## src/rtl/pipeline_controller_pkg.sv

```systemverilog
// Shared types and default geometry for the pipeline control core.
// Stage indices count from IF (0) up to WB (NSTAGES-1).
package pipeline_controller_pkg;

  localparam int NSTAGES_DEF   = 5;
  localparam int ID_STAGE_DEF  = 1;
  localparam int EX_STAGE_DEF  = 2;
  localparam int MEM_STAGE_DEF = 3;
  localparam int RW_DEF        = 5;

  localparam int IF_STAGE = 0;
  localparam int WB_STAGE = NSTAGES_DEF - 1;

  typedef logic [RW_DEF-1:0]               regbits_t;
  typedef logic [$clog2(NSTAGES_DEF)-1:0]  stage_idx_t;

endpackage

```

## src/rtl/pipeline_controller_if.sv

```systemverilog
// Handshake bundle between the pipeline controller (master) and the datapath (slave).
// Decoded instruction fields and memory hits flow in; enables and memory requests flow out.
interface pipeline_controller_if
  import pipeline_controller_pkg::*;
#(
  parameter int NSTAGES = NSTAGES_DEF,
  parameter int RW      = RW_DEF
) ();

  logic               ihit;
  logic               dhit;
  logic [RW-1:0]      id_rs;
  logic [RW-1:0]      id_rt;
  logic               id_uses_rs;
  logic               id_uses_rt;
  logic               id_halt;
  logic               ex_memread;
  logic [RW-1:0]      ex_wsel;
  logic               ex_branch_taken;
  logic               mem_dREN;
  logic               mem_dWEN;
  logic [NSTAGES-1:0] stage_en;
  logic [NSTAGES-1:0] stage_valid;
  logic               imemREN;
  logic               dmemREN;
  logic               dmemWEN;
  logic               halt;

  modport master (
    input  ihit, dhit, id_rs, id_rt, id_uses_rs, id_uses_rt, id_halt,
           ex_memread, ex_wsel, ex_branch_taken, mem_dREN, mem_dWEN,
    output stage_en, stage_valid, imemREN, dmemREN, dmemWEN, halt
  );

  modport slave (
    output ihit, dhit, id_rs, id_rt, id_uses_rs, id_uses_rt, id_halt,
           ex_memread, ex_wsel, ex_branch_taken, mem_dREN, mem_dWEN,
    input  stage_en, stage_valid, imemREN, dmemREN, dmemWEN, halt
  );

endinterface

```

## src/rtl/pipeline_controller_hazard_unit.sv

```systemverilog
// Combinational load-use hazard and branch flush detection from the ID/EX fields.
// Register 0 is hard-wired, so a load targeting it never creates a dependency.
module pipeline_controller_hazard_unit #(
  parameter int RW = 5
) (
  input  logic          valid_id_i,
  input  logic          valid_ex_i,
  input  logic          ex_memread_i,
  input  logic          ex_branch_taken_i,
  input  logic [RW-1:0] ex_wsel_i,
  input  logic [RW-1:0] id_rs_i,
  input  logic [RW-1:0] id_rt_i,
  input  logic          id_uses_rs_i,
  input  logic          id_uses_rt_i,
  output logic          hazard_o,
  output logic          flush_o
);

  logic rs_match;
  logic rt_match;

  assign rs_match = id_uses_rs_i & (id_rs_i == ex_wsel_i);
  assign rt_match = id_uses_rt_i & (id_rt_i == ex_wsel_i);

  assign hazard_o = valid_ex_i & valid_id_i & ex_memread_i &
                    (ex_wsel_i != '0) & (rs_match | rt_match);

  assign flush_o  = valid_ex_i & ex_branch_taken_i;

endmodule

```

## src/rtl/pipeline_controller.sv

```systemverilog
// Pipeline control core: per-stage valid/halt markers, latch enables, stalls, bubbles,
// flushes, single-shot memory request gating and sticky halt.
module pipeline_controller
  import pipeline_controller_pkg::*;
#(
  parameter int NSTAGES   = NSTAGES_DEF,
  parameter int ID_STAGE  = ID_STAGE_DEF,
  parameter int EX_STAGE  = EX_STAGE_DEF,
  parameter int MEM_STAGE = MEM_STAGE_DEF,
  parameter int RW        = RW_DEF
) (
  input  logic                  CLK,
  input  logic                  nRST,
  pipeline_controller_if.master bus
);

  localparam int WB = NSTAGES - 1;

  logic [NSTAGES-1:1]          valid_q, valid_d;
  logic [NSTAGES-1:ID_STAGE+1] halt_v_q, halt_v_d;
  logic                        halt_pending_q, halt_pending_d;
  logic                        halt_q, halt_d;
  logic                        ihit_seen_q, ihit_seen_d;
  logic                        dhit_seen_q, dhit_seen_d;

  logic hazard;
  logic flush;
  logic front_stall;
  logic need_d;
  logic i_done;
  logic d_done;
  logic advance;
  logic fetching;

  pipeline_controller_hazard_unit #(.RW(RW)) u_hazard (
    .valid_id_i        (valid_q[ID_STAGE]),
    .valid_ex_i        (valid_q[EX_STAGE]),
    .ex_memread_i      (bus.ex_memread),
    .ex_branch_taken_i (bus.ex_branch_taken),
    .ex_wsel_i         (bus.ex_wsel),
    .id_rs_i           (bus.id_rs),
    .id_rt_i           (bus.id_rt),
    .id_uses_rs_i      (bus.id_uses_rs),
    .id_uses_rt_i      (bus.id_uses_rt),
    .hazard_o          (hazard),
    .flush_o           (flush)
  );

  // A taken branch squashes the dependent instruction anyway, so it overrides the stall.
  assign front_stall = hazard & ~flush;

  assign need_d   = valid_q[MEM_STAGE] & (bus.mem_dREN | bus.mem_dWEN);
  assign fetching = ~halt_pending_q & ~halt_q;
  assign i_done   = bus.ihit | ihit_seen_q | halt_pending_q;
  assign d_done   = ~need_d | bus.dhit | dhit_seen_q;
  assign advance  = i_done & d_done & ~halt_q;

  assign bus.imemREN     = fetching & ~ihit_seen_q;
  assign bus.dmemREN     = need_d & bus.mem_dREN & ~dhit_seen_q;
  assign bus.dmemWEN     = need_d & bus.mem_dWEN & ~dhit_seen_q;
  assign bus.halt        = halt_q;
  assign bus.stage_valid = {valid_q, fetching};

  genvar gi;

  generate
    for (gi = 0; gi < NSTAGES; gi++) begin : g_stage_en
      localparam bit FRONT = (gi <= EX_STAGE);
      assign bus.stage_en[gi] = advance & ~(front_stall & FRONT);
    end

    for (gi = 1; gi < NSTAGES; gi++) begin : g_valid
      localparam bit KILL   = (gi <= EX_STAGE);
      localparam bit HOLD   = (gi <  EX_STAGE);
      localparam bit BUBBLE = (gi == EX_STAGE);
      logic shift_v;

      if (gi == 1) begin : g_head
        assign shift_v = ~halt_pending_q;
      end else begin : g_body
        assign shift_v = valid_q[gi-1];
      end

      assign valid_d[gi] = ~advance                                 ? valid_q[gi] :
                           ((flush & KILL) | (front_stall & BUBBLE)) ? 1'b0        :
                           (front_stall & HOLD)                      ? valid_q[gi] :
                                                                       shift_v;
    end

    // Halt markers only exist downstream of decode, where the halt is first recognised.
    for (gi = ID_STAGE + 1; gi < NSTAGES; gi++) begin : g_halt_v
      localparam bit KILL   = (gi <= EX_STAGE);
      localparam bit HOLD   = (gi <  EX_STAGE);
      localparam bit BUBBLE = (gi == EX_STAGE);
      logic shift_h;

      if (gi == ID_STAGE + 1) begin : g_entry
        assign shift_h = valid_q[ID_STAGE] & bus.id_halt;
      end else begin : g_body
        assign shift_h = halt_v_q[gi-1];
      end

      assign halt_v_d[gi] = ~advance                                 ? halt_v_q[gi] :
                            ((flush & KILL) | (front_stall & BUBBLE)) ? 1'b0         :
                            (front_stall & HOLD)                      ? halt_v_q[gi] :
                                                                        shift_h;
    end
  endgenerate

  assign halt_pending_d = halt_pending_q |
                          (valid_q[ID_STAGE] & bus.id_halt & advance & ~flush);
  assign halt_d         = halt_q | (valid_q[WB] & halt_v_q[WB]);
  assign ihit_seen_d    = advance ? 1'b0 : (ihit_seen_q | bus.ihit);
  assign dhit_seen_d    = advance ? 1'b0 : (dhit_seen_q | bus.dhit);

  always_ff @(posedge CLK or negedge nRST) begin
    if (!nRST) begin
      valid_q        <= '0;
      halt_v_q       <= '0;
      halt_pending_q <= 1'b0;
      halt_q         <= 1'b0;
      ihit_seen_q    <= 1'b0;
      dhit_seen_q    <= 1'b0;
    end else begin
      valid_q        <= valid_d;
      halt_v_q       <= halt_v_d;
      halt_pending_q <= halt_pending_d;
      halt_q         <= halt_d;
      ihit_seen_q    <= ihit_seen_d;
      dhit_seen_q    <= dhit_seen_d;
    end
  end

endmodule

```

## src/flat_wrapper.sv

```systemverilog
// flat-port wrapper written by rule: the top's interface ports become plain ports
module pipeline_controller_flat import pipeline_controller_pkg::*;
#(
  parameter int NSTAGES   = NSTAGES_DEF,
  parameter int ID_STAGE  = ID_STAGE_DEF,
  parameter int EX_STAGE  = EX_STAGE_DEF,
  parameter int MEM_STAGE = MEM_STAGE_DEF,
  parameter int RW        = RW_DEF
)
  (CLK, nRST, bus_ihit, bus_dhit, bus_id_rs, bus_id_rt, bus_id_uses_rs, bus_id_uses_rt, bus_id_halt, bus_ex_memread, bus_ex_wsel, bus_ex_branch_taken, bus_mem_dREN, bus_mem_dWEN, bus_stage_en, bus_stage_valid, bus_imemREN, bus_dmemREN, bus_dmemWEN, bus_halt);
  pipeline_controller_if #(.NSTAGES(NSTAGES), .RW(RW)) bus_i ();
  input  logic CLK;
  input  logic nRST;
  input wire logic [$bits(bus_i.ihit)-1:0] bus_ihit;
  input wire logic [$bits(bus_i.dhit)-1:0] bus_dhit;
  input wire logic [$bits(bus_i.id_rs)-1:0] bus_id_rs;
  input wire logic [$bits(bus_i.id_rt)-1:0] bus_id_rt;
  input wire logic [$bits(bus_i.id_uses_rs)-1:0] bus_id_uses_rs;
  input wire logic [$bits(bus_i.id_uses_rt)-1:0] bus_id_uses_rt;
  input wire logic [$bits(bus_i.id_halt)-1:0] bus_id_halt;
  input wire logic [$bits(bus_i.ex_memread)-1:0] bus_ex_memread;
  input wire logic [$bits(bus_i.ex_wsel)-1:0] bus_ex_wsel;
  input wire logic [$bits(bus_i.ex_branch_taken)-1:0] bus_ex_branch_taken;
  input wire logic [$bits(bus_i.mem_dREN)-1:0] bus_mem_dREN;
  input wire logic [$bits(bus_i.mem_dWEN)-1:0] bus_mem_dWEN;
  output wire logic [$bits(bus_i.stage_en)-1:0] bus_stage_en;
  output wire logic [$bits(bus_i.stage_valid)-1:0] bus_stage_valid;
  output wire logic [$bits(bus_i.imemREN)-1:0] bus_imemREN;
  output wire logic [$bits(bus_i.dmemREN)-1:0] bus_dmemREN;
  output wire logic [$bits(bus_i.dmemWEN)-1:0] bus_dmemWEN;
  output wire logic [$bits(bus_i.halt)-1:0] bus_halt;
  assign bus_i.ihit = bus_ihit;
  assign bus_i.dhit = bus_dhit;
  assign bus_i.id_rs = bus_id_rs;
  assign bus_i.id_rt = bus_id_rt;
  assign bus_i.id_uses_rs = bus_id_uses_rs;
  assign bus_i.id_uses_rt = bus_id_uses_rt;
  assign bus_i.id_halt = bus_id_halt;
  assign bus_i.ex_memread = bus_ex_memread;
  assign bus_i.ex_wsel = bus_ex_wsel;
  assign bus_i.ex_branch_taken = bus_ex_branch_taken;
  assign bus_i.mem_dREN = bus_mem_dREN;
  assign bus_i.mem_dWEN = bus_mem_dWEN;
  assign bus_stage_en = bus_i.stage_en;
  assign bus_stage_valid = bus_i.stage_valid;
  assign bus_imemREN = bus_i.imemREN;
  assign bus_dmemREN = bus_i.dmemREN;
  assign bus_dmemWEN = bus_i.dmemWEN;
  assign bus_halt = bus_i.halt;
  pipeline_controller #(.NSTAGES(NSTAGES), .ID_STAGE(ID_STAGE), .EX_STAGE(EX_STAGE), .MEM_STAGE(MEM_STAGE), .RW(RW)) u_core (.CLK(CLK), .nRST(nRST), .bus(bus_i));
endmodule
```

## config.mk

```make
export PLATFORM = asap7
export DESIGN_NAME = pipeline_controller_flat
export DESIGN_NICKNAME = d
export VERILOG_FILES = /design/src/rtl/pipeline_controller_pkg.sv /design/src/rtl/pipeline_controller_if.sv /design/src/rtl/pipeline_controller_hazard_unit.sv /design/src/rtl/pipeline_controller.sv /design/src/flat_wrapper.sv
export SDC_FILE = /design/constraint.sdc
export NUM_CORES = 1
export LEC_CHECK = 0
export BUFFER_PORTS_ARGS = -buffer_cell BUFx2_ASAP7_75t_R
export CORE_MARGIN = 2
export CORE_UTILIZATION = 47
export CORNER = WC
export CTS_CLUSTER_DIAMETER = 10
export CTS_CLUSTER_SIZE = 14
export DETAILED_ROUTE_END_ITERATION = 10
export GPL_ROUTABILITY_DRIVEN = 0
export PLACE_DENSITY = 0.76
export SYNTH_ARGS = -nofsm -noshare
export SYNTH_HDL_FRONTEND = slang
export SYNTH_HIERARCHICAL = 1
export SYNTH_MINIMUM_KEEP_SIZE = 0
export SYNTH_SLANG_ARGS = --single-unit
```

## constraint.sdc

```tcl
# times in ps, capacitances in fF
create_clock -name CLK -period 430 [get_ports CLK]
set_input_delay 43 -clock CLK [delete_from_list [all_inputs] [get_ports CLK]]
set_output_delay 43 -clock CLK [all_outputs]
set_load 2 [all_outputs]
```

==> summary.md, run 1 <==
| Metric | Value |
|---|---|
| Run status | finished, final reports clean |
| Deepest clock path buffer count | 2 |
| Placed Area | around 15 sq um |
| Combinational share of power | 22.1% |
| Initial DRC Count | 1 |
| RSZ-0062 raised after global routing | true |
| Clock root cell | BUFx2 |
| Most used cell, CP | INVx1 |
| R2R Setup Slk | between 80 and 90 ps |
| CP arrival | about 380 ps |
| Unique masters post-synth | 21 |
| Fillcell total | between 100 and 150 |
| VDD IR max | 1180 uV |
| Cell count of the worst reg-to-reg path | 5 |
| Least-Margin Pin Slew | 77.4 ps |
| ANT nets after route | 0 |
| Post-synth top area share | 38.2% |
| Hold WC Path Type | input port to asynchronous set/reset pin |
| Synth warnings | 34 |
| Clk pwr share | about a third |
| Worst path depth | 6 |
| Power density cells | ~2800 mW/mm^2 |
| Worst path slowest cell | DFFASRHQNx1 |
| Gr usage total | slightly above 4% |
| Number of global-route vias before repair | approximately 870 |
| Cell leakage power | 0.182 uW |
| Ports | 40 |
| Starting density of the core | about half |
| Top_reg_cell synth | DFFASRHQNx1 |
| Slew HR | 75.8% |
| Die Wd | between 8 and 9 microns |
| Max-cap viol count | 0 |
| Post-synthesis sequential area ratio | 38.2% |
| Sequential share of power | 44.5% |
| Core region area | around 22 sq um |
| Routed WL | 261 microns |
| R2R Path Start | u_core/halt_pending_q$_DFF_PN0_ |
| DR pass1 iterations | 2 |
| Worst skew pair latency | about 58 ps |
| Footprint of the multi-input gates | around 5.7 sq um |
| Yosys reg bits | 11 |
| Layout area overhead | 43.9% |
| Mapped Area | approximately 11 sq um |
| Fin nets | between 150 and 200 |
| Clock Skews | ~4.6 ps |
| Sw Share | a little over a quarter |
| CTS tree | done |
| Remaining DRCs | 0 |
| CP peak stage delay | roughly 98 ps |
| Critical Path RT | 387 ps |
| Ratio of cells with drive above 1 in the final layout | 50.0% |
| P_int | about 32 uW |
| Crit-path leading delay family | flip-flops |
| H-tree depth | 1 |
| Crit path from | u_core/valid_q[1]$_DFFE_PN0P_ |
| Congestion Overflow GR | 0 |
| Per-cell routed wire length | between 1.5 and 2 microns |
| TNS Setup | 0 ps |
| Post-route cell area | 15.7 sq um |
| Post-Synthesis Cells | between 70 and 80 |
| First-pass GRT wire length | slightly above 400 microns |
| CP cell instances | INVx1 > AND4x1 > OA21x2 > INVx1 > OA211x2 > BUFx2 |
| Die footprint | 77.8 sq um |
| Critical path buffers and inverters | 3 |
| CTS Buf Count | 3 |
| Fin crit share | just under 100% |
| Clk sinks | 11 |
| HPWL Detailed | approximately 230 microns |
| # setup viols final | 0 |
| Tmin final | ~420 ps |
| Reg-to-reg endpoint | u_core/valid_q[4]$_DFFE_PN0P_ |
| # port buffers | 39 |
| Cell taking the most area after synthesis | DFFASRHQNx1 |
| Die height | a little under 9 microns |
| Clk pin slew, worst setup/hold paths | 32 ps |
| Critical path type | flip-flop to output port |
| Syn Area/Cell | 0.142 sq um |
| Fin. Hold Viols | 0 |
| Placement Rows | 17 |
| CP Capture Type | output port |
| Achievable clock frequency | roughly 2400 MHz |
| Register area | roughly 4.2 sq um |
| Via count | 857 |
| Crit-path max FO | 4 |
| Share of flip-flops with an asynchronous set or reset | between 90% and 100% |
| Crit path launch type | flip-flop |
| Vias per Instance | approximately 5.1 |
| # diodes | 0 |
| Max Slew Vio Count | 0 |
| Largest net degree at the start of global routing | 12 |
| Top cells by area, synth | DFFASRHQNx1 38%, XNOR2x1 13%, AOI21x1 7.5% |
| P_sw | between 10 and 15 uW |
| Crit path to | bus_stage_en[1] |
[synth_stat cells, types with 3 or more instances]
master        n
AND2x2        3
AND3x1        9
AND4x1        3
AOI21x1       7
BUFx2         5
DFFASRHQNx1  11
INVx1        12
OR3x1         3
XNOR2x1       8
[worst min-delay path by stage]
stage	start	end	slack, ps	cells past startpoint
global route	nRST	u_core/valid_q[4]$_DFFE_PN0P_	4	2
global placement	nRST	u_core/halt_v_q[4]$_DFFE_PN0P_	53	1
floorplan	nRST	u_core/bus.halt$_DFF_PN0_	15	0
finish	nRST	u_core/bus.halt$_DFF_PN0_	6	2
detailed placement	nRST	u_core/valid_q[4]$_DFFE_PN0P_	53	1
CTS	nRST	u_core/valid_q[4]$_DFFE_PN0P_	6	2
[metal layers]
metal | wire length (microns) | track usage (%) | vias to the layer above
M1 | - | - | 343
M2 | 93 | 7.63 | 441
M3 | 109 | 7.12 | 52
M4 | 37 | 3.72 | 21
M5 | 21 | 1.91 | 0
M6 | 0 | 0 | 0
M7 | 0 | 0 | -
[sequential cells by signal, indices dropped and copies added, names as in the netlist]
register / cells
u_core/ihit_seen_q: 1
u_core/bus.halt: 1
u_core/halt_v_q: 3
u_core/halt_pending_q: 1
u_core/valid_q: 4
u_core/dhit_seen_q: 1
[cell families (layout without fill, tap and decap cells)]
| family | count (synthesis) | in the layout | share of synthesized area [%] |
|---|---|---|---|
| buffers and inverters | 18 | 65 | 9.48 |
| other | 1 | 11 | 0.401 |
| AND/OR/NAND/NOR | 22 | 22 | 19.2 |
| AO/OA/AOI/OAI | 15 | 15 | 17.0 |
| XOR/XNOR | 10 | 10 | 15.8 |
| flip-flops | 11 | 11 | 38.2 |
[through the flow]
step           util (%)  setup slack [ps]  hold WS (ps)  total power (uW)  cells
2_1_floorplan         -              34.2          14.8              24.5     87
3_3_place_gp       68.0              41.2          53.0              29.4    156
3_5_place_dp       68.0              42.5          53.5              29.5    156
4_1_cts            70.7              1.48          5.72              44.3    164
5_1_grt            72.1             -4.12          4.35              46.0    168
6_report           72.1              9.31          6.03              44.3    168
[final cells by class]
type	count	share of cell area, %
tie cells	11	3.06
well taps	34	6.31
flip-flops and latches	11	26.5
inverters	12	3.43
clock buffers	4	1.86
multi-input cells	47	36.1
repair buffers	49	22.7
[layout by cell type (no fill, tap or decap), drive strengths merged]
cell type,Yosys,layout
AND4,3,3
AND3,9,9
OAI21,2,2
OR3,3,3
AOI21,7,7
OA31,1,1
OR5,1,1
BUF,6,53
TIEHI,1,11
OA21,2,2
NAND2,1,1
OR4,1,1
AND2,3,3
XNOR2,10,10
INV,12,12
OA211,2,2
OAI22,1,1
DFFASRHQN,11,11
NOR2,1,1
[worst reg2reg max path, delay by kind of cell, from the launching register on]
family	cells	stage delay, ps
buf+inv	2	82
flops	1	106
simple gates	1	40
compound gates	2	90
[power by group through the flow]
stage          clock network [uW]  registers, uW  logic (uW)
6_report                     14.8           19.7        9.78
5_1_grt                      16.0           19.7        10.3
4_1_cts                      15.0           19.7        9.66
3_5_place_dp                    0           20.3        9.25
3_3_place_gp                    0           20.3        9.12
2_1_floorplan                   0           20.2        4.22
[what timing repair did]
| action | 4_1_cts | 5_1_grt |
|---|---|---|
| hold buffers | 1 | 0 |
| resized for setup | 1 | 0 |
| setup buffers | 3 | 4 |
| endpoints found under the hold margin | 11 | 0 |
| gates cloned | 0 | 0 |
| endpoints found under the setup margin | 5 | 5 |
Note: power is estimated with default switching activity, not from simulation.
==> run 2: changes to the inputs <==
--- a/config.mk
+++ b/config.mk
@@ -14,6 +14,7 @@
 export DETAILED_ROUTE_END_ITERATION = 10
 export GPL_ROUTABILITY_DRIVEN = 0
 export PLACE_DENSITY = 0.76
+export REMOVE_ABC_BUFFERS = 1
 export SYNTH_ARGS = -nofsm -noshare
 export SYNTH_HDL_FRONTEND = slang
 export SYNTH_HIERARCHICAL = 1
==> run 2 against run 1 <==
Largest power group is now the clock network. Global-route usage down 0.055 points. Final cell count rose by 2.4%. Sequential share of layout area shrank 1.1 points. Die area is the same. Power up 15%. Critical path type unchanged. Register-to-register slack lost 25 ps. Via count rose by 5.7%. Core utilization rose by 3.2 points.
==> summary.md, run 2 (synthesis results as in run 1) <==
| Metric | Value |
|---|---|
| Run status | finished, final reports clean |
| Core region area | ~22 sq um |
| Crit-path max FO | 4 |
| Crit-path leading delay family | compound AO/OA/AOI/OAI gates |
| Crit path launch type | flip-flop |
| Layout area overhead | 50.3% |
| Hold path depth | 3 |
| Hold WC Path Type | input port to flip-flop |
| Slew HR | between 70 and 80% |
| Fin crit share | roughly 98% |
| # diodes | 0 |
| Starting density of the core | around half |
| R2R Path Start | u_core/valid_q[2]$_DFFE_PN0P_ |
| Min-delay src | bus_dhit |
| Fin. Hold Viols | 0 |
| Critical path type | flip-flop to output port |
| R2R Setup Slk | roughly 58 ps |
| Fin nets | between 150 and 200 |
| Max Slew Vio Count | 0 |
| # setup viols final | 0 |
| CP cell instances | INVx1 > AND4x1 > OA21x2 > INVx1 > OA211x2 > BUFx6f |
| Clock root cell | BUFx2 |
| M2 wire length | 82 microns |
| Die footprint | roughly 78 sq um |
| HPWL Detailed | 225 microns |
| CTS tree | done |
| Vias per Instance | roughly 5.3 |
| Max reg flops | 4 |
| Footprint of the multi-input gates | approximately 5.7 sq um |
| Number of global-route vias before repair | between 800 and 900 |
| Reg-to-reg endpoint | u_core/valid_q[1]$_DFFE_PN0P_ |
| Max-cap viol count | 0 |
| Power density cells | roughly 3100 mW/mm^2 |
| H-tree depth | 1 |
| Initial DRC Count | 1 |
| M3 WL post-DR | about 110 microns |
| Critical path buffers and inverters | 3 |
| Worst path slowest cell | DFFASRHQNx1 |
| Most common cell after layout, fill and taps aside | BUFx2 |
| Worst skew pair latency | ~60 ps |
| Deepest clock path buffer count | 2 |
| Cell count of the worst reg-to-reg path | 7 |
| Tmin final | 421 ps |
| Hold Worst Slack | just under 10 ps |
| M4 Wirelength | 42 microns |
| Per-cell routed wire length | about 1.5 microns |
| Ports | 40 |
| WHS Endpoint | u_core/dhit_seen_q$_DFF_PN0_ |
| Placement Rows | 17 |
| Die height | between 8 and 9 microns |
| Clk sinks | 11 |
| Leading registers by flop count | u_core/valid_q x4, u_core/halt_v_q x3 |
| Remaining DRCs | 0 |
| CP Capture Type | output port |
| RSZ-0062 raised after global routing | true |
| First-pass GRT wire length | roughly 400 microns |
| Clk pin slew, worst setup/hold paths | 36 ps |
| Die Wd | 8.82 microns |
| Commonest cells after routing, fill and taps aside | 52 x BUFx2, 12 x INVx1, 11 x DFFASRHQNx1, 11 x TIEHIx1, 9 x AND3x1 |
| Largest net degree at the start of global routing | 12 |
| Congestion Overflow GR | 0 |
| Cell leakage power | 0.209 uW |
| Critical Path RT | 387 ps |
| Top reg by flops | u_core/valid_q |
| Least-Margin Pin Slew | between 70 and 80 ps |
| Achievable clock frequency | 2370 MHz |
| Clock Skews | 5.33 ps |
| Most used cell, CP | INVx1 |
| Fillcell total | 124 |
| Gr usage total | under 10% |
| ANT nets after route | 0 |
| VDD IR max | about 1900 uV |
| CP peak stage delay | a little under 100 ps |
| Total power | between 50 and 60 uW |
| Routed WL | ~260 microns |
| DR pass1 iterations | 2 |
| Register area | around 4.2 sq um |
| Via count | 906 |
| CTS Buf Count | 3 |
| CP arrival | roughly 380 ps |
| # port buffers | 39 |
| Ratio of cells with drive above 1 in the final layout | between 50% and 60% |
==> run 2: cell types whose count changed in the layout (fill, tap and decap cells not counted) <==
cell and change:
BUFx6f +4, INVx2 -1, BUFx10 +1, INVx1 +1, BUFx2 -1
==> run 2: how the worst max path moves through the flow <==
stage	from	end	slack, ps	cells past startpoint
6_report	u_core/valid_q[1]$_DFFE_PN0P_	bus_stage_en[2]	9	6
2_1_floorplan	u_core/valid_q[1]$_DFFE_PN0P_	u_core/valid_q[1]$_DFFE_PN0P_	54	6
4_1_cts	u_core/valid_q[3]$_DFFE_PN0P_	bus_stage_en[0]	1	3
3_5_place_dp	bus_ex_wsel[0]	bus_stage_en[0]	41	8
3_3_place_gp	bus_ex_wsel[0]	bus_stage_en[2]	43	8
5_1_grt	u_core/valid_q[2]$_DFFE_PN0P_	bus_stage_en[2]	-4	6
==> run 2: layout make-up <==
cell class	instances	share of cell area [%]
clock buffers	4	2.58
inverters	12	3.20
flip-flops and latches	11	25.4
well taps	34	6.04
tie cells	11	2.93
multi-input cells	47	34.5
repair buffers	53	25.3
==> run 2: power breakdown <==
part / total [uW] / switching, uW / internal (uW)
clock: 21.4 / 8.28 / 13.2
sequential: 19.6 / 0.178 / 19.4
combinational: 10.0 / 4.35 / 5.49
==> run 2: metrics by stage <==
stage	setup slack (ps)	instance area (sq um)	instances	TNS, ps	utilization, %
5_1_grt	-3.55	16.4	172	-10.5	75.3
2_1_floorplan	54.2	10.8	81	0	-
3_5_place_dp	41.0	14.8	156	0	68.0
6_report	8.60	16.4	172	0	75.3
4_1_cts	1.30	15.6	165	0	71.6
3_3_place_gp	43.1	14.8	156	0	68.0
==> run 2: timing repair <==
item | CTS | global route
hold buffers | 1 | 1
setup endpoints to repair | 5 | 3
resized for setup | 0 | 6
pin swaps | 2 | 2
setup buffers | 4 | 6
endpoints found under the hold margin | 11 | 7
gates cloned | 0 | 0
==> run 2: routing by layer <==
metal | global-route usage (%) | part of all wire, % | up-vias
M7 | 0 | 0 | -
M6 | 0 | 0 | 0
M5 | 2.60 | 9.5 | 0
M4 | 3.41 | 16 | 25
M3 | 7.16 | 43 | 73
M2 | 6.98 | 31 | 453
M1 | - | - | 355
==> run 2: worst register-to-register path: cells and delay by family, from the launching register on <==
| kind | cells | stage delay [ps] |
|---|---|---|
| AOI/OAI and AO/OA | 3 | 117 |
| and+or+nand+nor | 1 | 45 |
| DFF | 1 | 99 |
| buffers and inverters | 3 | 80 |
==> run 3: changes to the inputs <==
--- a/config.mk
+++ b/config.mk
@@ -5,15 +5,16 @@
 export SDC_FILE = /design/constraint.sdc
 export NUM_CORES = 1
 export LEC_CHECK = 0
+export ABC_AREA = 1
 export BUFFER_PORTS_ARGS = -buffer_cell BUFx2_ASAP7_75t_R
-export CORE_MARGIN = 2
-export CORE_UTILIZATION = 47
+export CORE_MARGIN = 1
+export CORE_UTILIZATION = 50
 export CORNER = WC
 export CTS_CLUSTER_DIAMETER = 10
 export CTS_CLUSTER_SIZE = 14
 export DETAILED_ROUTE_END_ITERATION = 10
 export GPL_ROUTABILITY_DRIVEN = 0
-export PLACE_DENSITY = 0.76
+export PLACE_DENSITY = 0.78
 export REMOVE_ABC_BUFFERS = 1
 export SYNTH_ARGS = -nofsm -noshare
 export SYNTH_HDL_FRONTEND = slang
==> constraint.sdc (replaced) <==
# times in ps, capacitances in fF
create_clock -name CLK -period 500 [get_ports CLK]
set_input_delay 50 -clock CLK [delete_from_list [all_inputs] [get_ports CLK]]
set_output_delay 50 -clock CLK [all_outputs]
set_load 2 [all_outputs]
==> run 3 against run 2 <==
Synthesized cell count up 29%. Area after synthesis up 16%. Flip-flop and latch count unchanged. Largest power group is now sequential cells. Largest cell class unchanged.
==> summary.md, run 3 <==
| Metric | Value |
|---|---|
| Run status | finished, final reports clean |
| Critical Path RT | around 450 ps |
| Placed cell count | around 180 |
| # port buffers | 39 |
| Largest family of logic cells by synthesized area | simple AND/OR/NAND/NOR gates |
| Post-synth top area share | roughly a third |
| Most common cell in the netlist | INVx1 |
| Cell taking the most area after synthesis | DFFASRHQNx1 |
| Hold Worst Slack | 11.2 ps |
| Ports | 40 |
| Clk sinks | 11 |
| # diodes | 0 |
| Congestion Overflow GR | 0 |
| H-tree depth | 1 |
| Worst skew pair latency | 59 ps |
| Core region area | around 24 sq um |
| Top_reg_cell synth | DFFASRHQNx1 |
| Crit path launch type | flip-flop |
| Tmin final | between 400 and 500 ps |
| Top reg by flops | u_core/valid_q |
| Unique masters post-synth | 19 |
| Layout area overhead | 34.2% |
| Footprint of the multi-input gates | just over 7 sq um |
| Share of flip-flops with an asynchronous set or reset | 100% |
| Worst path slowest cell | DFFASRHQNx1 |
| Crit-path max FO | 4 |
| HPWL Detailed | approximately 220 microns |
| Simple-Gate Fraction of Synth Area | ~30% |
| VDD IR max | ~1600 uV |
| M2 Usage GRT | around 13% |
| Syn Area/Cell | between 0.1 and 0.15 sq um |
| Synth cell count leaders | 16 x INVx1, 13 x NOR2x1, 11 x DFFASRHQNx1, 11 x NAND2x1, 11 x OAI21x1 |
| Fin nets | between 150 and 200 |
| CP arrival | 430 ps |
| Starting density of the core | ~52% |
| Fin. Hold Viols | 0 |
| CP peak stage delay | around 100 ps |
| TNS Setup | 0 ps |
| Adder-Cell Fraction of Synth Area | 0% |
| Leading registers by flop count | u_core/valid_q x4, u_core/halt_v_q x3 |
| CTS Buf Count | 3 |
| Clock root cell | BUFx2 |
| Post-synthesis sequential area ratio | between 30% and 40% |
| Per-cell routed wire length | 1.34 microns |
| Clk pin slew, worst setup/hold paths | 33 ps |
| Synth warnings | 34 |
| Grt M3 use | between 10% and 20% |
| Largest net degree at the start of global routing | 12 |
| Hold WC Path Type | input port to asynchronous set/reset pin |
| Achievable clock frequency | between 2000 and 2500 MHz |
| Yosys reg bits | 11 |
| Crit-path leading delay family | simple AND/OR/NAND/NOR gates |
| Post-CTS setup buffer count | 0 |
| Fin crit share | around 96% |
| Remaining DRCs | 0 |
| ANT nets after route | 0 |
| CP cell instances | INVx1 > AND3x1 > OAI21x1 > AOI21x1 > INVx1 > NOR2x1 > NOR2x1 > BUFx2 |
| Die Wd | around 7 microns |
| Post-synthesis compound-gate area fraction | between 10 and 15% |
| CP Capture Type | output port |
| Gr usage total | 6.76% |
| Grt M4 use | about 1.8% |
| Post-synthesis xor/xnor area fraction | about 14% |
| Top cells by area, synth | DFFASRHQNx1 33%, XOR2x1 14%, OAI21x1 10% |
| Max-cap viol count | 0 |
| Power density cells | approximately 2400 mW/mm^2 |
| Vias per Instance | approximately 5.2 |
| Cell leakage power | between 0.15 and 0.2 uW |
| Register area | between 4 and 5 sq um |
| Critical path buffers and inverters | 3 |
| CTS tree | done |
| Critical path type | flip-flop to output port |
| Initial DRC Count | 20 |
| Non-Filler Instances | 184 |
| Clock Skews | roughly 4.5 ps |
| Commonest cells after routing, fill and taps aside | 44 x BUFx2, 16 x INVx1, 13 x NOR2x1 |
| Least-Margin Pin Slew | 107 ps |
| Placement Rows | 18 |
| # setup viols final | 0 |
| Fillcell total | ~150 |
| GR peak layer | M3 |
| Number of global-route vias before repair | 1017 |
| Post-Synthesis Cells | between 90 and 100 |
| Die footprint | between 40 and 50 sq um |
| Max Slew Vio Count | 0 |
| RSZ-0062 raised after global routing | false |
| Total power | roughly 42 uW |
| DR pass1 iterations | 2 |
| Most common cell after layout, fill and taps aside | BUFx2 |
| Die height | ~7 microns |
| Deepest clock path buffer count | 2 |
| Mapped Area | ~13 sq um |
| First-pass GRT wire length | 420 microns |
| Routed WL | roughly 250 microns |
| Max reg flops | 4 |
| Ratio of cells with drive above 1 in the final layout | between 30 and 40% |
| Via count | 957 |
| Slew HR | 66.6% |
==> run 3: cell types whose count changed after synthesis, sizes merged, moves of 6 or more <==
cell / change
INV: +6
XNOR2: -10
NOR2: +13
NAND2: +11
XOR2: +10
OAI21: +9
==> run 3: layout make-up <==
class                           count  area share [%]
Multi-Input combinational cell     64            42.5
Sequential cell                    11            24.5
Timing Repair Buffer               40            17.2
Tap cell                           36            6.18
Inverter                           18            5.06
Tie cell                           11            2.83
Clock buffer                        4            1.72
==> run 3: what timing repair did <==
action	in CTS	in global routing
resized for setup	0	0
hold buffers	1	0
endpoints found under the hold margin	11	0
==> run 3: final timing paths <==
kind                            slack [ps]                      startpoint  cells past startpoint                              to
max in group asynchronous              463                            nRST                      2    u_core/ihit_seen_q$_DFF_PN0_
worst min register to register          85  u_core/halt_v_q[2]$_DFFE_PN0P_                      1  u_core/halt_v_q[3]$_DFFE_PN0P_
worst max-delay path                    20   u_core/valid_q[1]$_DFFE_PN0P_                      8                 bus_stage_en[0]
worst min-delay path                    11                            nRST                      2  u_core/halt_v_q[2]$_DFFE_PN0P_
min in group CLK                        35                        bus_ihit                      3    u_core/ihit_seen_q$_DFF_PN0_
worst max register to register         136   u_core/valid_q[1]$_DFFE_PN0P_                      9   u_core/valid_q[1]$_DFFE_PN0P_
==> run 3: power breakdown <==
| part | internal (uW) | switching [uW] |
|---|---|---|
| Sequential | 16.6 | 0.573 |
| Clock | 6.30 | 6.75 |
| Combinational | 5.28 | 5.87 |
| Total | 28.2 | 13.2 |
==> run 3: metal layers <==
layer	vias to the layer above	part of all wire (%)	wire (microns)
M7	-	0	0
M2	491	32	79
M6	0	0	0
M5	0	12	30
M4	31	8.9	22
M3	69	46	114
M1	366	-	-
==> run 3: kinds of logic (layout without fill, tap and decap cells) <==
family,after synthesis,count (layout)
other,1,11
DFF,11,11
AOI/OAI and AO/OA,15,15
xor gates and xnor gates,10,10
buffers and inverters,23,62
and+or+nand+nor,39,39
==> run 3: per-stage QoR <==
step           util [%]  setup slack, ps  cell area (sq um)
2_1_floorplan         -              120               12.7
5_1_grt            70.4            0.301               17.0
4_1_cts            70.4             18.5               17.0
3_3_place_gp       68.8              106               16.6
3_5_place_dp       68.8             90.8               16.6
6_report           70.4             19.8               17.0
